[src/rtl/cpu_isa_pkg.sv]
// Shared ISA definitions for the 16-bit pipeline: opcodes, field positions, NOP,
// and per-opcode register usage (writes rd / reads rs1 / reads rs2).
// Pure combinational helpers; no latency, no flow control.
package cpu_isa_pkg;

    localparam int ISA_W = 16;

    localparam logic [3:0] OP_NOP  = 4'h0;
    localparam logic [3:0] OP_ADD  = 4'h1;
    localparam logic [3:0] OP_SUB  = 4'h2;
    localparam logic [3:0] OP_NAND = 4'h3;
    localparam logic [3:0] OP_LW   = 4'h4;
    localparam logic [3:0] OP_SW   = 4'h5;
    localparam logic [3:0] OP_LI   = 4'h6;
    localparam logic [3:0] OP_BEQ  = 4'h7;

    localparam int OP_HI  = 15;
    localparam int OP_LO  = 12;
    localparam int RD_HI  = 11;
    localparam int RD_LO  = 9;
    localparam int RS1_HI = 8;
    localparam int RS1_LO = 6;
    localparam int RS2_HI = 5;
    localparam int RS2_LO = 3;

    localparam logic [ISA_W-1:0] NOP = 16'h0000;

    typedef logic [2:0] reg_idx_t;

    function automatic logic [3:0] op_of(input logic [ISA_W-1:0] ins);
        return ins[OP_HI:OP_LO];
    endfunction

    function automatic reg_idx_t rd_of(input logic [ISA_W-1:0] ins);
        return ins[RD_HI:RD_LO];
    endfunction

    function automatic reg_idx_t rs1_of(input logic [ISA_W-1:0] ins);
        return ins[RS1_HI:RS1_LO];
    endfunction

    function automatic reg_idx_t rs2_of(input logic [ISA_W-1:0] ins);
        return ins[RS2_HI:RS2_LO];
    endfunction

    function automatic logic writes_rd(input logic [ISA_W-1:0] ins);
        case (op_of(ins))
            OP_ADD, OP_SUB, OP_NAND, OP_LW, OP_LI: return 1'b1;
            default:                               return 1'b0;
        endcase
    endfunction

    function automatic logic uses_rs1(input logic [ISA_W-1:0] ins);
        case (op_of(ins))
            OP_ADD, OP_SUB, OP_NAND, OP_LW, OP_SW, OP_BEQ: return 1'b1;
            default:                                       return 1'b0;
        endcase
    endfunction

    function automatic logic uses_rs2(input logic [ISA_W-1:0] ins);
        case (op_of(ins))
            OP_ADD, OP_SUB, OP_NAND, OP_SW, OP_BEQ: return 1'b1;
            default:                                return 1'b0;
        endcase
    endfunction

endpackage

[src/rtl/regfile_8x16.sv]
// Register file: two async read ports, one sync write port, r0 hardwired to zero.
// Latency: reads 0 cycles (same-cycle write data bypassed), write commits on the edge.
// Backpressure: none; writes always accepted.
module regfile_8x16 #(
    parameter int DATA_W = 16,
    parameter int NREG   = 8,
    localparam int AW    = $clog2(NREG)
) (
    input  logic              clk,
    input  logic              reset,
    input  logic [AW-1:0]     ra_addr,
    output logic [DATA_W-1:0] ra_dat,
    input  logic [AW-1:0]     rb_addr,
    output logic [DATA_W-1:0] rb_dat,
    input  logic              wr_en,
    input  logic [AW-1:0]     wr_addr,
    input  logic [DATA_W-1:0] wr_dat
);

    logic [DATA_W-1:0] regs [NREG];

    always_ff @(posedge clk or negedge reset) begin
        if (!reset) begin
            for (int i = 0; i < NREG; i++) regs[i] <= '0;
        end else if (wr_en && wr_addr != '0) begin
            regs[wr_addr] <= wr_dat;
        end
    end

    // Writeback data wins over the stored value so decode never needs a WB interlock.
    always_comb begin
        ra_dat = regs[ra_addr];
        if (ra_addr == '0)
            ra_dat = '0;
        else if (wr_en && wr_addr == ra_addr)
            ra_dat = wr_dat;
    end

    always_comb begin
        rb_dat = regs[rb_addr];
        if (rb_addr == '0)
            rb_dat = '0;
        else if (wr_en && wr_addr == rb_addr)
            rb_dat = wr_dat;
    end

endmodule

[src/rtl/decode_hazard_stage.sv]
// Decode stage: IF/ID register, register file read, RAW interlock against EX/MEM.
// Latency: insout/rega/regb are the IF/ID register plus combinational read (0 added).
// Backpressure: dhazard holds IF/ID and fetch; STALL_COUNTER_EN enables the stall counter.
module decode_hazard_stage
    import cpu_isa_pkg::*;
#(
    parameter int DATA_W = 16,
    parameter int NREG   = 8,
    parameter int CNT_W  = 16,
    localparam int AW    = $clog2(NREG)
) (
    input  logic              clk,
    input  logic              reset,
    input  logic [DATA_W-1:0] ins_in,
    input  logic              ins_valid,
    input  logic              flush,
    input  logic              wb_en,
    input  logic [AW-1:0]     wb_addr,
    input  logic [DATA_W-1:0] wb_data,
    input  logic [DATA_W-1:0] ex_ins,
    input  logic [DATA_W-1:0] mem_ins,
    output logic [DATA_W-1:0] insout,
    output logic [DATA_W-1:0] rega,
    output logic [DATA_W-1:0] regb,
    output logic              dhazard,
    output logic              fetch_stall,
    output logic [CNT_W-1:0]  stall_count
);

    logic [DATA_W-1:0] ifid;
    logic              raw_hit;

    function automatic logic conflict(input reg_idx_t src, input logic [DATA_W-1:0] prod);
        return (src != '0) && writes_rd(prod) && (rd_of(prod) == src);
    endfunction

    always_ff @(posedge clk or negedge reset) begin
        if (!reset)
            ifid <= NOP;
        else if (flush)
            ifid <= NOP;
        else if (!dhazard)
            ifid <= ins_valid ? ins_in : NOP;
    end

    regfile_8x16 #(
        .DATA_W (DATA_W),
        .NREG   (NREG)
    ) u_regfile (
        .clk     (clk),
        .reset   (reset),
        .ra_addr (rs1_of(ifid)),
        .ra_dat  (rega),
        .rb_addr (rs2_of(ifid)),
        .rb_dat  (regb),
        .wr_en   (wb_en),
        .wr_addr (wb_addr),
        .wr_dat  (wb_data)
    );

    // Writeback is not checked: the regfile bypass already covers it.
    always_comb begin
        raw_hit = 1'b0;
        if (uses_rs1(ifid))
            raw_hit = raw_hit | conflict(rs1_of(ifid), ex_ins) | conflict(rs1_of(ifid), mem_ins);
        if (uses_rs2(ifid))
            raw_hit = raw_hit | conflict(rs2_of(ifid), ex_ins) | conflict(rs2_of(ifid), mem_ins);
    end

    assign dhazard     = raw_hit & ~flush;
    assign fetch_stall = dhazard;
    assign insout      = ifid;

`ifdef STALL_COUNTER_EN
    logic [CNT_W-1:0] stall_cnt_q;

    always_ff @(posedge clk or negedge reset) begin
        if (!reset)
            stall_cnt_q <= '0;
        else if (dhazard && stall_cnt_q != '1)
            stall_cnt_q <= stall_cnt_q + 1'b1;
    end

    assign stall_count = stall_cnt_q;
`else
    assign stall_count = '0;
`endif

endmodule
[config.mk]
export PLATFORM = ihp-sg13g2
export DESIGN_NAME = decode_hazard_stage
export DESIGN_NICKNAME = d
export VERILOG_FILES = /design/src/rtl/cpu_isa_pkg.sv /design/src/rtl/regfile_8x16.sv /design/src/rtl/decode_hazard_stage.sv
export SDC_FILE = /design/constraint.sdc
export NUM_CORES = 1
export LEC_CHECK = 0
export ABC_CLOCK_PERIOD_IN_PS = 1800
export BUFFER_PORTS_ARGS = -buffer_cell sg13g2_buf_2
export CELL_PAD_IN_SITES_DETAIL_PLACEMENT = 0
export CELL_PAD_IN_SITES_GLOBAL_PLACEMENT = 1
export CORE_MARGIN = 30
export CORE_UTILIZATION = 25
export DETAILED_ROUTE_END_ITERATION = 6
export PLACE_DENSITY = 0.57
export SYNTH_ARGS = -nofsm -noshare
export SYNTH_HDL_FRONTEND = slang
export SYNTH_SLANG_ARGS = --single-unit
[constraint.sdc]
create_clock -name clk -period 1.8 [get_ports clk]
set_clock_uncertainty 0.1 [all_clocks]
set_input_delay 0.27 -clock clk [delete_from_list [all_inputs] [get_ports clk]]
set_output_delay 0.27 -clock clk [all_outputs]
set_load 0.1 [all_outputs]
[ihp-sg13g2_excerpts/config.mk]
# Excerpt of ihp-sg13g2/config.mk
# A value set with ?= is a default, which the design's own settings replace.
export DONT_USE_CELLS += \
sg13g2_lgcp_1 \
sg13g2_sighold \
sg13g2_slgcp_1 \
sg13g2_dfrbp_2
export CORE_MARGIN ?= 17.5
export PLACE_DENSITY ?= 0.65
export MIN_ROUTING_LAYER    ?= Metal2
export MAX_ROUTING_LAYER    ?= Metal5
[ihp-sg13g2_excerpts/tech.lef]
# Excerpt of ihp-sg13g2/lef/sg13g2_tech.lef
LAYER Metal2
  TYPE ROUTING ;
  DIRECTION VERTICAL ;
  PITCH 0.48 ;
  WIDTH 0.20 ;
END Metal2
LAYER Metal3
  TYPE ROUTING ;
  DIRECTION HORIZONTAL ;
  PITCH 0.42 ;
  WIDTH 0.20 ;
END Metal3
LAYER Metal4
  TYPE ROUTING ;
  DIRECTION VERTICAL ;
  PITCH 0.48 ;
  WIDTH 0.20 ;
END Metal4
LAYER Metal5
  TYPE ROUTING ;
  DIRECTION HORIZONTAL ;
  PITCH 0.42 ;
  WIDTH 0.20 ;
END Metal5
# Excerpt of ihp-sg13g2/lef/sg13g2_stdcell.lef
SITE CoreSite
  CLASS CORE ;
  SIZE 0.48 BY 3.78 ;
END CoreSite
[ihp-sg13g2_excerpts/setRC.tcl]
# Excerpt of ihp-sg13g2/setRC.tcl
# Resistance in kohm and capacitance in pF, per um of wire. Final timing uses extracted values instead.
set_layer_rc -layer Metal2 -resistance 2.53519E-03 -capacitance 1.69121E-04
set_layer_rc -layer Metal3 -resistance 1.54329E-03 -capacitance 1.82832E-04
set_layer_rc -layer Metal4 -resistance 6.31424E-04 -capacitance 1.66454E-04
set_layer_rc -layer Metal5 -resistance 6.84051E-04 -capacitance 8.57431E-05
set_wire_rc -signal -resistance 2.07259E-03 -capacitance 1.73072E-04
set_wire_rc -clock -resistance 2.48603E-03 -capacitance 1.44812E-04
[ihp-sg13g2_excerpts/cells.lib]
/* An excerpt, not the whole library; the values are those that the flow read. It holds, for a
   selection of cell families, the type with the most instances after synthesis (run 1). Some cells
   of the worst setup path after layout (run 1) are included. Some of that path's arcs have their
   delay table, in full. Everything else is left out. */
/* ihp-sg13g2/lib/sg13g2_stdcell_typ_1p20V_25C.lib */
library (sg13g2_stdcell_typ_1p20V_25C) {
  delay_model : table_lookup;
  capacitive_load_unit (1,pf);
  leakage_power_unit : "1pW";
  time_unit : "1ns";
  voltage_unit : "1V";
  input_threshold_pct_fall : 50;
  input_threshold_pct_rise : 50;
  nom_temperature : 25;
  nom_voltage : 1.2;
  output_threshold_pct_fall : 50;
  output_threshold_pct_rise : 50;
  slew_lower_threshold_pct_fall : 20;
  slew_lower_threshold_pct_rise : 20;
  slew_upper_threshold_pct_fall : 80;
  slew_upper_threshold_pct_rise : 80;
  operating_conditions (sg13g2_stdcell_typ_1p20V_25C) {
    process : 1;
    temperature : 25;
    voltage : 1.2;
  }
  lu_table_template (TIMING_DELAY_7x7ds1) {
    variable_1 : input_net_transition;
    variable_2 : total_output_net_capacitance;
  }
  cell (sg13g2_buf_1) {
    area : 7.2576;
    pin (X) {
      direction : "output";
      function : "A";
      max_capacitance : 0.3;
      timing () {
        related_pin : "A";
        timing_sense : positive_unate;
        timing_type : combinational;
        cell_rise (TIMING_DELAY_7x7ds1) {
          index_1 ("0.0186, 0.0966, 0.174, 0.3294, 0.6408, 1.263, 2.5074");
          index_2 ("0.001, 0.0234, 0.039, 0.0648, 0.108, 0.18, 0.3");
          values ( \
            "0.0497009, 0.115315, 0.158891, 0.230819, 0.350969, 0.551218, 0.884669", \
            "0.0829743, 0.149228, 0.192875, 0.26469, 0.385024, 0.585176, 0.91895", \
            "0.103788, 0.170779, 0.214343, 0.286279, 0.406452, 0.606907, 0.940268", \
            "0.132908, 0.202704, 0.246186, 0.317797, 0.437829, 0.63809, 0.971759", \
            "0.172056, 0.249008, 0.292117, 0.363637, 0.483223, 0.683356, 1.01661", \
            "0.224761, 0.315172, 0.358203, 0.429152, 0.5489, 0.747993, 1.08054", \
            "0.295565, 0.406667, 0.45348, 0.525325, 0.64542, 0.845755, 1.1786" \
          );
        }
      }
    }
    pin (A) {
      direction : "input";
      capacitance : 0.00226339;
      rise_capacitance : 0.00229273;
      fall_capacitance : 0.00223405;
    }
  }
  cell (sg13g2_dfrbpq_1) {
    area : 48.9888;
    cell_leakage_power : 510.516;
    pin (Q) {
      direction : "output";
      function : "IQ";
      max_capacitance : 0.3;
    }
    pin (CLK) {
      direction : "input";
      capacitance : 0.00276968;
      rise_capacitance : 0.00296935;
      fall_capacitance : 0.00253673;
    }
    pin (D) {
      direction : "input";
      capacitance : 0.00141962;
      rise_capacitance : 0.00140953;
      fall_capacitance : 0.00142972;
    }
    pin (RESET_B) {
      direction : "input";
      capacitance : 0.00508666;
      rise_capacitance : 0.00509659;
      fall_capacitance : 0.00507838;
    }
    ff (IQ,IQN) {
      clear : "RESET_B'";
      clocked_on : "CLK";
      next_state : "D";
    }
  }
  cell (sg13g2_dfrbpq_2) {
    area : 50.8032;
    pin (Q) {
      direction : "output";
      function : "IQ";
      max_capacitance : 0.6;
      timing () {
        related_pin : "CLK";
        timing_sense : non_unate;
        timing_type : rising_edge;
        cell_rise (TIMING_DELAY_7x7ds1) {
          index_1 ("0.0186, 0.0966, 0.174, 0.3294, 0.6408, 1.263, 2.5074");
          index_2 ("0.001, 0.0468, 0.078, 0.1296, 0.216, 0.36, 0.6");
          values ( \
            "0.167479, 0.239245, 0.282804, 0.354412, 0.474129, 0.673521, 1.006", \
            "0.205028, 0.276785, 0.320311, 0.392013, 0.511729, 0.711206, 1.04357", \
            "0.230715, 0.302456, 0.345941, 0.417511, 0.537241, 0.736556, 1.0695", \
            "0.269105, 0.340814, 0.384362, 0.455974, 0.575667, 0.774967, 1.10725", \
            "0.3243, 0.396061, 0.439583, 0.511148, 0.630938, 0.830225, 1.16242", \
            "0.400433, 0.47233, 0.515871, 0.587529, 0.707205, 0.906748, 1.23883", \
            "0.502744, 0.575123, 0.618683, 0.690349, 0.810033, 1.00941, 1.34157" \
          );
        }
      }
    }
    pin (CLK) {
      direction : "input";
      capacitance : 0.00277906;
      rise_capacitance : 0.00297907;
      fall_capacitance : 0.00254571;
    }
    pin (D) {
      direction : "input";
      capacitance : 0.00142328;
      rise_capacitance : 0.00141333;
      fall_capacitance : 0.00143324;
    }
    pin (RESET_B) {
      direction : "input";
      capacitance : 0.00513072;
      rise_capacitance : 0.00514108;
      fall_capacitance : 0.00512209;
    }
    ff (IQ,IQN) {
      clear : "RESET_B'";
      clocked_on : "CLK";
      next_state : "D";
    }
  }
  cell (sg13g2_mux2_1) {
    area : 18.144;
    cell_leakage_power : 246.339;
    pin (X) {
      direction : "output";
      function : "(!S*A0)+(S*A1)";
      max_capacitance : 0.3;
    }
    pin (A0) {
      direction : "input";
      capacitance : 0.00278055;
      rise_capacitance : 0.00282301;
      fall_capacitance : 0.00273808;
    }
    pin (A1) {
      direction : "input";
      capacitance : 0.00288461;
      rise_capacitance : 0.0029269;
      fall_capacitance : 0.00284232;
    }
    pin (S) {
      direction : "input";
      capacitance : 0.00505031;
      rise_capacitance : 0.00509659;
      fall_capacitance : 0.00500403;
    }
  }
  cell (sg13g2_nor2_1) {
    area : 7.2576;
    cell_leakage_power : 82.9235;
    pin (Y) {
      direction : "output";
      function : "!(A+B)";
      max_capacitance : 0.3;
    }
    pin (A) {
      direction : "input";
      capacitance : 0.00304068;
      rise_capacitance : 0.00301218;
      fall_capacitance : 0.00306918;
    }
    pin (B) {
      direction : "input";
      capacitance : 0.00291906;
      rise_capacitance : 0.00299277;
      fall_capacitance : 0.00284534;
    }
  }
  cell (sg13g2_nor3_2) {
    area : 16.3296;
    pin (Y) {
      direction : "output";
      function : "!(A+B+C)";
      max_capacitance : 0.6;
      timing () {
        related_pin : "C";
        timing_sense : negative_unate;
        timing_type : combinational;
        cell_rise (TIMING_DELAY_7x7ds1) {
          index_1 ("0.0186, 0.0966, 0.174, 0.3294, 0.6408, 1.263, 2.5074");
          index_2 ("0.001, 0.0468, 0.078, 0.1296, 0.216, 0.36, 0.6");
          values ( \
            "0.0462979, 0.253526, 0.390759, 0.617562, 0.997037, 1.62928, 2.68308", \
            "0.0695274, 0.282839, 0.420789, 0.648393, 1.02916, 1.66096, 2.71514", \
            "0.0837911, 0.313448, 0.451341, 0.678827, 1.05892, 1.69223, 2.74592", \
            "0.103388, 0.372808, 0.514885, 0.74282, 1.1224, 1.75539, 2.80949", \
            "0.131708, 0.469908, 0.631673, 0.872589, 1.25616, 1.88833, 2.94145", \
            "0.171893, 0.606864, 0.806901, 1.08925, 1.50625, 2.1514, 3.20189", \
            "0.229713, 0.794729, 1.05377, 1.40776, 1.91268, 2.63493, 3.73142" \
          );
        }
      }
    }
    pin (A) {
      direction : "input";
      capacitance : 0.00575969;
      rise_capacitance : 0.00569391;
      fall_capacitance : 0.00582547;
    }
    pin (B) {
      direction : "input";
      capacitance : 0.0057518;
      rise_capacitance : 0.00575015;
      fall_capacitance : 0.00575344;
    }
    pin (C) {
      direction : "input";
      capacitance : 0.00557185;
      rise_capacitance : 0.00574315;
      fall_capacitance : 0.00540054;
    }
  }
}
# Yosys cells after proc, flatten, opt, wreduce, memory -nomap -nowiden
# Cells that the tools add are included.
[totals]
register_bits = 144
input_bits = 72
output_inout_bits = 66
word_cells = 91
[classes]
n_lt_le_gt_ge = 4
n_eq_ne = 23
n_mux = 26
bitwise = 8
n_reduce_logical = 21
[op_table]
columns = ["cell", "count"]
rows = [
  ["16-bit two-way mux", 12],
  ["128-bit bitwise mux", 1],
  ["16-bit binary-select mux with 3-bit select", 2],
  ["16-bit demux with 3-bit select", 1],
  ["4-bit by 3-bit equality test with 1-bit output, second input constant", 7],
  ["4-bit by 2-bit equality test with 1-bit output, second input constant", 6],
  ["3-bit equality test", 6],
  ["5-bit OR reduction", 3],
  ["4-bit by 1-bit equality test with 1-bit output, second input constant", 3],
  ["4-bit greater-or-equal comparator, second input constant", 3],
  ["1-bit logical AND", 12],
  ["3-bit NOT with 4-bit output", 3],
  ["1-bit two-way mux", 10],
  ["3-bit nonzero test", 3],
  ["3-bit zero test", 2],
  ["6-bit OR reduction", 1],
  ["4-bit by 1-bit less-than comparator with 1-bit output, second input constant", 1],
  ["1-bit OR", 3],
  ["2-bit inequality test, second input constant", 1],
  ["1-bit AND", 1],
  ["1-bit NOT", 1],
]

# Logic depth before layout (Yosys ltp)
# Gate-level depths: netlist (run 1).
[logic_depth]
ltp_word = 14
ltp_mapped = 10

# Cells and area by module
# From an unflattened synthesis (run 1), not the netlist that was laid out.
[hier_totals]
hier_cells = 733
area_unflattened_um2 = 14802.4
[modules_own_cells]
columns = ["mod", "n_inst", "cells_each", "area_per_inst_um2", "seq_area_each_um2"]
rows = [
  ["regfile_8x16", 1, 614, 12801.2, 5486.7],
  ["decode_hazard_stage", 1, 119, 2001.2, 783.8],
]

# Worst setup path before layout (run 1)
# OpenSTA, ideal clock, no wires.
[synth_path]
kind = "reg2out"
from = "register ifid[8], in the netlist insout[8]"
to = "output fetch_stall"
arrival_ps = 2362
slack_ps = -932
path_stages_with_launch = 11
path_buffers = 4
cell_sequence = "dfrbpq_1 > buf_4 > xor2_1 > nor3_1 > a22oi_1 > nor4_2 > nor2_2 > buf_8 > buf_16 > nor2_1 > buf_1"
[synth_between]
elab_chain_cells = 9
word_cells_on_any_way = 13
[synth_lines]
columns = ["item", "line_no", "text"]
rows = [
  ["from (decl)", "decode_hazard_stage.sv:30", "logic [DATA_W-1:0] ifid;"],
  ["from (signal assigned)", "decode_hazard_stage.sv:43", "ifid <= ins_valid ? ins_in : NOP;"],
  ["3-bit nonzero test", "decode_hazard_stage.sv:34", "return (src != '0) && writes_rd(prod) && (rd_of(prod) == src);"],
  ["1-bit logical AND (2 in series)", "decode_hazard_stage.sv:34", ""],
  ["1-bit OR *", "decode_hazard_stage.sv:65", "raw_hit = raw_hit | conflict(rs1_of(ifid), ex_ins) | conflict(rs1_of(ifid), mem_ins);"],
  ["1-bit two-way mux *", "decode_hazard_stage.sv:64", "if (uses_rs1(ifid))"],
  ["1-bit OR (2 in series)", "decode_hazard_stage.sv:67", "raw_hit = raw_hit | conflict(rs2_of(ifid), ex_ins) | conflict(rs2_of(ifid), mem_ins);"],
  ["1-bit two-way mux *", "decode_hazard_stage.sv:66", "if (uses_rs2(ifid))"],
  ["1-bit AND *", "decode_hazard_stage.sv:70", "assign dhazard = raw_hit & ~flush;"],
  ["to (decl)", "decode_hazard_stage.sv:26", "output logic fetch_stall,"],
]
# Every way passes the cells marked *; elsewhere a longest branch is shown, timed or not.

# Final worst setup path (run 1)
[layout_path]
from = "register ifid[4], in the netlist insout[4]"
to = "output regb[14]"
[layout_between]
elab_chain_cells = 6
word_cells_on_any_way = 9
[layout_lines]
columns = ["item", "line_no", "text"]
rows = [
  ["3-bit NOT with 4-bit output (not written as such)", "regfile_8x16.sv:40", "rb_dat = regs[rb_addr];"],
  ["16-bit binary-select mux with 3-bit select", "regfile_8x16.sv:40", ""],
  ["16-bit two-way mux (not written as such) (2 in series)", "regfile_8x16.sv:40", ""],
  ["16-bit two-way mux", "regfile_8x16.sv:43", "else if (wr_en && wr_addr == rb_addr)"],
  ["16-bit two-way mux *", "regfile_8x16.sv:41", "if (rb_addr == '0)"],
  ["to (decl)", "decode_hazard_stage.sv:24", "output logic [DATA_W-1:0] regb,"],
]
# Every way passes the cells marked *; elsewhere a longest branch is shown, timed or not. The select of a mux whose other input is x is not followed.

# Cells and area after synthesis (run 1), for the excerpt's cell types
[synth_cell_usage]
columns = ["cell", "count", "total_area_um2"]
rows = [
  ["mux2_1", 159, 2884.9],
  ["dfrbpq_1", 128, 6270.6],
  ["nor2_1", 72, 522.5],
  ["buf_1", 48, 348.4],
  ["nor3_2", 12, 196.0],
  ["other types (25)", 265, 3847.7],
  ["total", 684, 14070.0],
]

# Slew, load and delay along the final worst setup path (run 1)
# Loads are pin plus wire capacitance. Wire resistance can move a delay away from a plain table lookup.
[layout_path_start]
kind = "reg2out"
launch_clk_at_ns = 0.3670
[layout_arcs]
columns = ["cell", "arc", "edges", "input_wire_delay_ns", "input_slew_ns", "load_pF", "cell_delay_ns"]
rows = [
  ["dfrbpq_2", "CLK -> Q", "rise -> rise", 0.0000, 0.0245, 0.0257, 0.2088],
  ["xnor2_1", "B -> Y", "rise -> rise", 0.0004, 0.0636, 0.0057, 0.1008],
  ["nand4_1", "D -> Y", "rise -> fall", 0.0001, 0.0806, 0.0099, 0.1750],
  ["buf_8", "A -> X", "fall -> fall", 0.0001, 0.1437, 0.0573, 0.1349],
  ["nand2_2", "B -> Y", "fall -> rise", 0.0014, 0.0399, 0.0582, 0.1175],
  ["buf_1", "A -> X", "rise -> rise", 0.0016, 0.1291, 0.0064, 0.1077],
  ["nor2_2", "B -> Y", "rise -> fall", 0.0000, 0.0386, 0.0070, 0.0334],
  ["nor3_2", "C -> Y", "fall -> rise", 0.0001, 0.0303, 0.0313, 0.1870],
  ["buf_16", "A -> X", "rise -> rise", 0.0010, 0.2233, 0.1053, 0.1504],
]
[layout_capture]
arrival_ns = 1.5891
required_ns = 1.4300
slack_ns = -0.1591

==> impl_metrics.csv, run 1 <==
group,metric,value,unit
global_routing,grt_pass1_vias,6454,
global_routing,grt_max_degree,17,
hold_path,hp-class,"input pin to flip-flop",
floorplan,core,55460,µm²
drt,finalWirelength,35890,µm
cells_and_area,final_util,0.3560,
timing,finalCriticalPeriod,1.959,ns
synthesis,yosysTopAreaCell,"dfrbpq_1",
drt,first_iter_violations,256,
drt,vias_per_cell,6.221,
placement,portBuffers,103,
synthesis,yosysSeqAreaShare,0.4457,
global_routing,grt_first_pass_wirelength,52210,µm
timing,fmax,0.5104,GHz
floorplan,die_y,297.2,µm
synthesis,ys_top_cells_by_area,"dfrbpq_1, mux2_1, mux4_1",
cells_and_area,num_antenna_cells,0,
setup_path,cp_slowest_cell,"dfrbpq_2",
floorplan,well_tap_count,0,
floorplan,start_util,0.2537,
synthesis,synth_flop_cell,"dfrbpq_1",
synthesis,synth_xor_area_frac,0.01960,
setup_path,worst-path-buf-inv,3,
setup_path,cpLargestDelayFamily,"simple AND/OR/NAND/NOR gates",
flow_run,max_cap_violations,0,
synthesis,synth-compound-area-share,0.05295,
drt,drcViolationCount,0,
clock_network,root_buffer,"buf_8",
setup_path,crit_chain,"xnor2_1, nand4_1, buf_8, nand2_2, buf_1, nor2_2, nor3_2, buf_16",
timing,drv_slew,0,
setup_path,max_stage_delay,0.21,ns
cells_and_area,layout.nets,1015,
setup_path,critPathLaunchType,"flip-flop",
power_and_ir_drop,p_leak,2432,nW
status,violations,"fanout limit, setup timing",
synthesis,ys_ff_latch,128,
synthesis,syn_area_per_cell,20.57,µm²
setup_path,required,1.43,ns
timing,setup_tns,-3.993,ns
floorplan,io-pin-count,138,
cells_and_area,fillerInstances,3432,
clock_network,cts.path.max_buffers,3,
global_routing,antenna_found_initial,0,
timing,setup_viol,34,
placement,place_hpwl,28050,µm
setup_path,rr_worst_depth,10,
timing,period_share,1.088,
timing,rsz0062_at_grt,"yes",
power_and_ir_drop,seqPwrFrac,0.469,
clock_network,cts_buffers,49,
setup_path,crit_type,"flip-flop to output port",
floorplan,rows,62,
clock_network,clk_pin_slew,0.02,ns
timing,whs,0.03055,ns
power_and_ir_drop,comb_power_share,0.170,
floorplan,dieArea,88350,µm²
global_routing,grt.overflow.total,0,
timing,hold_viol_final,0,
power_and_ir_drop,ir_worst_vdd,4.128,mV
synthesis,syn_inst,684,
clock_network,htree_levels,5,
setup_path,worstPathArrival,1.59,ns
timing,fanout_violations,1,
synthesis,synth.most_common_cell,"mux2_1",
status,status,"finished with violations",
synthesis,synth_top_area_frac,0.4457,
setup_path,cp-startpoint,"insout[4]$_DFFE_PN0P_",
drt,routed-via-count,5866,
setup_path,crit_fanout,8,
clock_network,cts_sinks,128,
cells_and_area,syn_to_final_growth,40.30,%
cells_and_area,fin_cells,943,
timing,worst_slew_pin_slew,0.4112,ns
power_and_ir_drop,switching_share,0.2072,
setup_path,worst_setup_path_end_kind,"output port",
timing,layout_setup_ws,-0.1591,ns
power_and_ir_drop,powerDensity,519.4,nW/µm²
synthesis,synth_comb_area_leader,"multiplexers",
synthesis,syn_area,14070,µm²
power_and_ir_drop,cellInternalPower,8.126,mW
setup_path,r2r-end,"insout[1]$_DFFE_PN0P_",
placement,gp_congestion,0.4846,
synthesis,ys.warnings.count,1,
power_and_ir_drop,switching_power,2.125,mW
synthesis,yosys.area_share.simple,0.1146,
setup_path,reg2reg_slack,0.23,ns
drt,first_pass_iters,4,
power_and_ir_drop,finalPower,10.25,mW
timing,slew_headroom,0.8360,
placement,dp_cells,843,
drt,ant_nets,0,
synthesis,synth_common_cells,"mux2_1, dfrbpq_1, nor2_1, buf_1, nor2b_1",
clock_network,clock_latency,0.37,ns
floorplan,die_w,297.2,µm
clock_network,cts_tree,"done",
setup_path,cp-endpoint,"regb[14]",
drt,avgRoutedWirePerCell,38.06,µm
power_and_ir_drop,clockPowerShare,0.361,
global_routing,grt_use_total,0.05292,
setup_path,worstSetupPathDepth,8,
cells_and_area,drive_gt1_frac,0.3637,
synthesis,synthMuxAreaShare,0.2917,
setup_path,timing.rr.start,"insout[8]$_DFFE_PN0P_",
synthesis,yosysUniqueCellTypes,30,
## per-layer routing
metal / global-route usage / up-vias / routed length (µm)
Metal3: 0.08417 / 56 / 15410
Metal2: 0.1320 / 2746 / 19980
Metal1: - / 3062 / -
Metal4: 0.0002391 / 2 / 466
Metal5: 0 / - / 36
## worst min path at each step
stage,from,slack [ns],to,cells past startpoint
after global routing,wb_data[9],0.002,u_regfile.regs[9]$_DFFE_PN0P_,2
final,wb_data[9],0.03,u_regfile.regs[73]$_DFFE_PN0P_,2
after floorplan,u_regfile.regs[62]$_DFFE_PN0P_,0.21,u_regfile.regs[62]$_DFFE_PN0P_,1
after CTS,wb_data[9],0.01,u_regfile.regs[73]$_DFFE_PN0P_,2
after detailed placement,u_regfile.regs[72]$_DFFE_PN0P_,0.22,u_regfile.regs[72]$_DFFE_PN0P_,1
after global placement,u_regfile.regs[87]$_DFFE_PN0P_,0.22,u_regfile.regs[87]$_DFFE_PN0P_,1
## area by class of cell
class	count	area, µm²	share of cell area
clock buffers	51	1519	0.07693
tie cells	16	116.1	0.005882
flip-flops and latches	128	6285	0.3184
multi-input cells	457	7152	0.3623
inverters	1	5.443	0.0002757
repair buffers	290	4663	0.2362
## flip-flops by register name, summed over array words and instances, names as in the netlist
name	cells
insout	16
u_regfile.regs	112
## cells in the final DEF, fill, tap and decap left out, drive strengths merged, types with 13 or more instances in the layout
| master | instances |
|---|---|
| buf | 340 |
| mux2 | 159 |
| dfrbpq | 128 |
| nor2 | 74 |
| nor3 | 40 |
| nor2b | 36 |
| a21oi | 35 |
| mux4 | 32 |
| a22oi | 18 |
| a221oi | 16 |
| tielo | 16 |
| and2 | 15 |
| xor2 | 13 |
## metrics by stage
stage               area (µm²)  worst slack [ns]
floorplan                14340           -0.2019
global placement         16740           0.05138
detailed placement       16740          -0.06494
CTS                      19060           -0.2013
global route             19740           -0.2807
finish                   19740           -0.1591
## what timing repair did
action,in CTS,in global routing
hold endpoints to repair,1,0
hold buffers,1,0
resized for setup,79,67
pin swaps,41,53
setup buffers,27,26
setup endpoints to repair,34,34
## cells by family (layout without fill, tap and decap cells)
group / after synthesis / count (layout)
muxes: 191 / 191
and+or+nand+nor: 178 / 178
DFF: 128 / 128
buffers and inverters: 98 / 342
AOI/OAI and AO/OA: 69 / 69
xor gates and xnor gates: 19 / 19
other: 1 / 16
## power groups by stage
stage / registers (mW) / logic [mW] / clock network (mW)
global route: 4.87 / 1.86 / 3.87
floorplan: 4.79 / 1.08 / 0
detailed placement: 4.85 / 1.59 / 0
global placement: 4.85 / 1.59 / 0
finish: 4.81 / 1.74 / 3.70
CTS: 4.82 / 1.69 / 3.72
No activity file was read; power rests on OpenSTA's default activity.
==> inputs of run 2 (changes only) <==
--- a/config.mk
+++ b/config.mk
@@ -5,6 +5,7 @@
 export SDC_FILE = /design/constraint.sdc
 export NUM_CORES = 1
 export LEC_CHECK = 0
+export ABC_AREA = 1
 export ABC_CLOCK_PERIOD_IN_PS = 1800
 export BUFFER_PORTS_ARGS = -buffer_cell sg13g2_buf_2
 export CELL_PAD_IN_SITES_DETAIL_PLACEMENT = 0
@@ -12,7 +13,7 @@
 export CORE_MARGIN = 30
 export CORE_UTILIZATION = 25
 export DETAILED_ROUTE_END_ITERATION = 6
-export PLACE_DENSITY = 0.57
+export PLACE_DENSITY = 0.6
 export SYNTH_ARGS = -nofsm -noshare
 export SYNTH_HDL_FRONTEND = slang
 export SYNTH_SLANG_ARGS = --single-unit
==> run 2 against run 1 <==
The run still ends with fanout limit, setup timing unresolved. Critical path type unchanged. Critical path depth up 1. Clock-buffer cell count down 1. Synthesized area down 1.8%. Register-to-register slack worse by 0.08 ns. Sequential cell count unchanged. Critical endpoint is now regb[6]. Via count up 37%. Worst hold slack better by 0.032 ns. Sequential share of layout area down 0.75 points. Global-route usage up 0.89 points. Synthesized cell count up 48%.
==> impl_metrics.csv, run 2 <==
group,metric,value,unit
cells_and_area,final_common_cell,"o21ai_1",
global_routing,use_metal3,0.09293,
synthesis,yosysSeqAreaShare,0.4539,
setup_path,critPathLaunchType,"flip-flop",
setup_path,crit_fanout,7,
floorplan,die_w,295.1,µm
synthesis,yosysUniqueCellTypes,26,
cells_and_area,syn_to_final_growth,46.29,%
synthesis,synth.most_common_cell,"o21ai_1",
clock_network,cts_tree,"done",
power_and_ir_drop,switching_share,0.2238,
global_routing,antenna_found_initial,0,
clock_network,cts.path.max_buffers,3,
synthesis,synth-compound-area-share,0.2479,
timing,hold_viol_final,0,
power_and_ir_drop,seqPwrFrac,0.471,
global_routing,grt_first_pass_wirelength,60820,µm
cells_and_area,multi_input_area,6731,µm²
drt,routed-via-count,8039,
global_routing,grt_pass1_vias,8190,
synthesis,ys.warnings.count,1,
timing,worst_slew_pin_slew,0.4515,ns
synthesis,synthMuxAreaShare,0,
setup_path,worstPathArrival,1.55,ns
timing,period_share,1.065,
clock_network,clock_latency,0.37,ns
power_and_ir_drop,ir_worst_vdd,15.04,mV
synthesis,synth_flop_cell,"dfrbpq_1",
drt,ant_nets,0,
power_and_ir_drop,comb_power_share,0.155,
global_routing,gr-usage-metal2,0.1615,
floorplan,core,55010,µm²
drt,vias_per_cell,6.184,
timing,finalCriticalPeriod,1.916,ns
placement,place_hpwl,31640,µm
synthesis,synth_xor_area_frac,0.01681,
cells_and_area,num_antenna_cells,0,
synthesis,ys_top_cells_by_area,"dfrbpq_1, o21ai_1, a21oi_1",
timing,slew_headroom,0.8199,
flow_run,max_cap_violations,0,
timing,fanout_violations,1,
synthesis,syn_inst,1013,
drt,avgRoutedWirePerCell,31.97,µm
synthesis,synth_top_area_frac,0.4539,
timing,fmax,0.5218,GHz
drt,first_pass_iters,4,
drt,drcViolationCount,0,
drt,finalWirelength,41570,µm
status,violations,"fanout limit, setup timing",
synthesis,syn_area_per_cell,13.64,µm²
global_routing,grt.metal4_usage,0,
status,status,"finished with violations",
timing,layout_setup_ws,-0.1163,ns
global_routing,grt_max_degree,17,
timing,setup_viol,33,
floorplan,dieArea,87080,µm²
power_and_ir_drop,powerDensity,493.2,nW/µm²
global_routing,grt_use_total,0.06183,
cells_and_area,ff_latch_area,6283,µm²
clock_network,htree_levels,5,
cells_and_area,drive_gt1_frac,0.2685,
timing,drv_slew,0,
power_and_ir_drop,switching_power,2.232,mW
floorplan,rows,62,
power_and_ir_drop,p_leak,2353,nW
synthesis,ys_ff_latch,128,
cells_and_area,fin_cells,1300,
timing,rsz0062_at_grt,"yes",
global_routing,grt.overflow.total,0,
power_and_ir_drop,cellInternalPower,7.735,mW
cells_and_area,largest_reg_flops,112,
cells_and_area,fillerInstances,3522,
floorplan,well_tap_count,0,
clock_network,clk_pin_slew,0.03,ns
cells_and_area,final_util,0.3674,
placement,gp_congestion,0.4746,
clock_network,cts_sinks,128,
hold_path,hp-class,"input pin to asynchronous set/reset pin",
floorplan,die_y,295.1,µm
synthesis,synth_comb_area_leader,"compound AO/OA/AOI/OAI gates",
setup_path,worst_setup_path_end_kind,"output port",
synthesis,syn_area,13820,µm²
synthesis,synth_common_cells,"o21ai_1, nand2_1, a21oi_1, dfrbpq_1, inv_1",
placement,dp_cells,1188,
synthesis,yosysTopAreaCell,"dfrbpq_1",
floorplan,io-pin-count,138,
floorplan,start_util,0.2512,
placement,portBuffers,103,
synthesis,yosys.area_share.simple,0.1867,
setup_path,required,1.43,ns
clock_network,root_buffer,"buf_8",
setup_path,crit_type,"flip-flop to output port",
cells_and_area,top_register,"u_regfile.regs",
drt,first_iter_violations,473,
cells_and_area,layout.nets,1373,
global_routing,grt.busiest_layer,"Metal2",
power_and_ir_drop,clockPowerShare,0.375,
clock_network,cts_buffers,49,
cells_and_area,most-common-layout-cells,"o21ai_1, nand2_1, dfrbpq_1",
-- run 2: cell count changes after synthesis, moves of 33 or more --
cell / change
a21oi_1: +107
inv_1: +78
mux2_1: -159
nand2_1: +163
nand3_1: +33
nor2_1: -35
o21ai_1: +202
-- run 2: cell families after synthesis --
group | Yosys count
AND/OR/NAND/NOR | 319
buffers and inverters | 178
XOR/XNOR | 16
flip-flops | 128
other | 1
AO/OA/AOI/OAI | 371
-- run 2: final timing paths --
kind / from / to / slack, ns / depth (start not counted)
min reg2reg: u_regfile.regs[60]$_DFFE_PN0P_ / u_regfile.regs[60]$_DFFE_PN0P_ / 0.19 / 2
max reg2reg: insout[5]$_DFFE_PN0P_ / insout[10]$_DFFE_PN0P_ / 0.15 / 13
max: insout[5]$_DFFE_PN0P_ / regb[6] / -0.12 / 9
min in group clk: flush / insout[15]$_DFFE_PN0P_ / 0.07 / 4
max in group asynchronous: reset / u_regfile.regs[60]$_DFFE_PN0P_ / 1.00 / 3
min: reset / u_regfile.regs[76]$_DFFE_PN0P_ / 0.06 / 1
-- run 2: repair_timing --
item                                    CTS  global route
setup buffers                            36             6
resized for setup                       151            32
pin swaps                                61            42
endpoints found under the setup margin   34            34
endpoints found under the hold margin    24             0
hold buffers                             25             0
-- run 2: per-stage QoR --
stage	area, µm²	power [mW]	TNS, ns	hold WS (ns)	worst slack, ns
after floorplan	14210	5.500	-0.02033	0.1679	-0.02033
after global placement	16760	6.052	0	0.1803	0.04193
after detailed placement	16780	6.067	-0.4045	0.1830	-0.1409
after CTS	19990	9.966	-2.926	0.04132	-0.1511
after global routing	20210	10.30	-5.169	0.03889	-0.2141
final	20210	9.969	-1.679	0.06214	-0.1163
-- run 2: critical path: stages (launching register included) --
cell      delay (ns)
dfrbpq_2        0.25
inv_4           0.05
nor2_2          0.08
buf_8           0.10
buf_8           0.08
a22oi_1         0.08
a21oi_2         0.11
nor3_2          0.05
nor3_2          0.21
buf_16          0.15
-- run 2: final cells by class --
class	instances	area share
tie	16	0.005745
sequential	128	0.3109
timing repair buffer	317	0.2508
clock buffer	50	0.07478
inverter	83	0.02478
multi-input combinational	706	0.3330
-- run 2: per-layer routing --
| metal | vias to the layer above | routed length, µm |
|---|---|---|
| Metal5 | - | 0 |
| Metal4 | 0 | 966 |
| Metal3 | 153 | 16800 |
| Metal2 | 3814 | 23800 |
| Metal1 | 4072 | - |
-- run 2: power by group through the flow --
stage	clock network (mW)	logic (mW)	registers, mW
floorplan	0	0.821	4.68
global placement	0	1.34	4.72
detailed placement	0	1.35	4.71
CTS	3.76	1.51	4.69
global route	3.91	1.67	4.73
finish	3.74	1.54	4.69
==> inputs of run 3 (changes only) <==
--- a/config.mk
+++ b/config.mk
@@ -14,6 +14,7 @@
 export CORE_UTILIZATION = 25
 export DETAILED_ROUTE_END_ITERATION = 6
 export PLACE_DENSITY = 0.6
+export RECOVER_POWER = 25
 export SYNTH_ARGS = -nofsm -noshare
 export SYNTH_HDL_FRONTEND = slang
 export SYNTH_SLANG_ARGS = --single-unit
==> run 3 against run 2 <==
The run still ends with fanout limit, setup timing unresolved. Non-clock buffer count stayed put. Worst hold slack improved by 0.0095 ns. Via count up 0.17%. Final area barely moved. Core utilization about the same. First-iteration DRC count shrank 0.21%. Register-to-register slack about the same. Combinational power barely moved. Largest power group unchanged.
==> impl_metrics.csv, run 3 (synthesis gave the netlist of run 2 again) <==
group,metric,value,unit
timing,hold_viol_final,0,
drt,routed-via-count,8053,
clock_network,clock_latency,0.37,ns
timing,slew_headroom,0.8198,
clock_network,clk_pin_slew,0.03,ns
setup_path,required,1.43,ns
clock_network,cts.path.max_buffers,3,
clock_network,root_buffer,"buf_8",
drt,drcViolationCount,0,
placement,portBuffers,103,
setup_path,crit_type,"flip-flop to output port",
timing,fanout_violations,1,
hold_path,hp-class,"input pin to flip-flop",
power_and_ir_drop,powerDensity,493.3,nW/µm²
timing,setup_viol,33,
power_and_ir_drop,finalPower,9.967,mW
floorplan,io-pin-count,138,
timing,drv_slew,0,
cells_and_area,syn_to_final_growth,46.22,%
drt,first_iter_violations,472,
global_routing,grt.overflow.total,0,
floorplan,dieArea,87080,µm²
floorplan,die_y,295.1,µm
floorplan,core,55010,µm²
timing,fmax,0.5219,GHz
global_routing,antenna_found_initial,0,
global_routing,grt_max_degree,17,
drt,first_pass_iters,4,
placement,place_hpwl,31640,µm
clock_network,cts_buffers,49,
cells_and_area,drive_gt1_frac,0.2669,
placement,gp_congestion,0.4746,
power_and_ir_drop,p_leak,2354,nW
setup_path,crit_fanout,7,
setup_path,worstPathArrival,1.55,ns
timing,finalCriticalPeriod,1.916,ns
flow_run,max_cap_violations,0,
global_routing,grt_use_total,0.06183,
cells_and_area,layout.nets,1373,
floorplan,start_util,0.2512,
status,status,"finished with violations",
drt,vias_per_cell,6.195,
timing,rsz0062_at_grt,"yes",
status,violations,"fanout limit, setup timing",
placement,preCtsSetupSlack,-0.1409,ns
global_routing,grt_pass1_vias,8190,
cells_and_area,multi_input_area,6731,µm²
floorplan,well_tap_count,0,
cells_and_area,ff_latch_area,6283,µm²
clock_network,htree_levels,5,
timing,worst_slew_pin_slew,0.4518,ns
timing,layout_setup_ws,-0.1162,ns
global_routing,grt_first_pass_wirelength,60820,µm
drt,ant_nets,0,
drt,avgRoutedWirePerCell,31.97,µm
timing,period_share,1.065,
clock_network,cts_tree,"done",
cells_and_area,num_antenna_cells,0,
clock_network,cts_sinks,128,
floorplan,die_w,295.1,µm
setup_path,worst_setup_path_end_kind,"output port",
cells_and_area,largest_reg_flops,112,
cells_and_area,final_util,0.3673,
setup_path,critPathLaunchType,"flip-flop",
cells_and_area,final_common_cell,"o21ai_1",
power_and_ir_drop,ir_worst_vdd,15.04,mV
drt,finalWirelength,41560,µm
cells_and_area,fillerInstances,3521,
floorplan,rows,62,
cells_and_area,most-common-layout-cells,"o21ai_1, nand2_1, dfrbpq_1",
cells_and_area,top_register,"u_regfile.regs",
[run 3: worst paths after layout]
kind | depth (start not counted) | to | slack [ns] | from
worst max-delay path | 9 | regb[6] | -0.12 | insout[5]$_DFFE_PN0P_
min in group asynchronous | 1 | u_regfile.regs[76]$_DFFE_PN0P_ | 0.16 | reset
max in group asynchronous | 3 | u_regfile.regs[49]$_DFFE_PN0P_ | 0.84 | reset
worst max register to register | 13 | insout[10]$_DFFE_PN0P_ | 0.15 | insout[5]$_DFFE_PN0P_
worst min register to register | 2 | u_regfile.regs[60]$_DFFE_PN0P_ | 0.19 | u_regfile.regs[60]$_DFFE_PN0P_
worst min-delay path | 4 | insout[15]$_DFFE_PN0P_ | 0.07 | flush
[run 3: final cells by class]
cell class                      instances  share of cell area
Clock buffer                           50             0.07481
Inverter                               83             0.02479
Multi-Input combinational cell        706              0.3332
Sequential cell                       128              0.3110
Tie cell                               16            0.005748
Timing Repair Buffer                  317              0.2505
[run 3: layer usage]
layer | routed length (µm) | vias to the layer above | part of all wire | global-route usage
Metal4 | 1079 | 0 | 0.026 | 0
Metal2 | 23670 | 3818 | 0.57 | 0.1615
Metal3 | 16820 | 163 | 0.40 | 0.09293
Metal1 | - | 4072 | - | -
Metal5 | 0 | - | 0 | 0
[run 3: through the flow]
| stage | std cells | TNS [ns] | instance area [µm²] | hold WS [ns] |
|---|---|---|---|---|
| finish | 1300 | -1.724 | 20200 | 0.07161 |
| global route | 1300 | -5.169 | 20200 | 0.03889 |
| CTS | 1296 | -2.926 | 19990 | 0.04132 |
| detailed placement | 1188 | -0.4045 | 16780 | 0.1830 |
| global placement | 1186 | 0 | 16760 | 0.1803 |
| floorplan | 1028 | -0.02033 | 14210 | 0.1679 |
[run 3: critical path, cell delays in order (launching register included)]
cell,delay [ns]
dfrbpq_2,0.25
inv_4,0.05
nor2_2,0.08
buf_8,0.10
buf_8,0.08
a22oi_1,0.08
a21oi_2,0.10
nor3_2,0.05
nor3_2,0.21
buf_16,0.15
[run 3: timing repair]
item,4_1_cts,5_1_grt
endpoints found under the hold margin,24,0
hold buffers,25,0
setup endpoints to repair,34,34
setup buffers,36,6
pin swaps,61,42
resized for setup,151,32
[run 3: report_power, final]
group	total [mW]	switching (mW)	internal, mW
combinational	1.54	0.902	0.638
clock	3.74	1.10	2.64
sequential	4.69	0.231	4.46
total	9.97	2.23	7.73
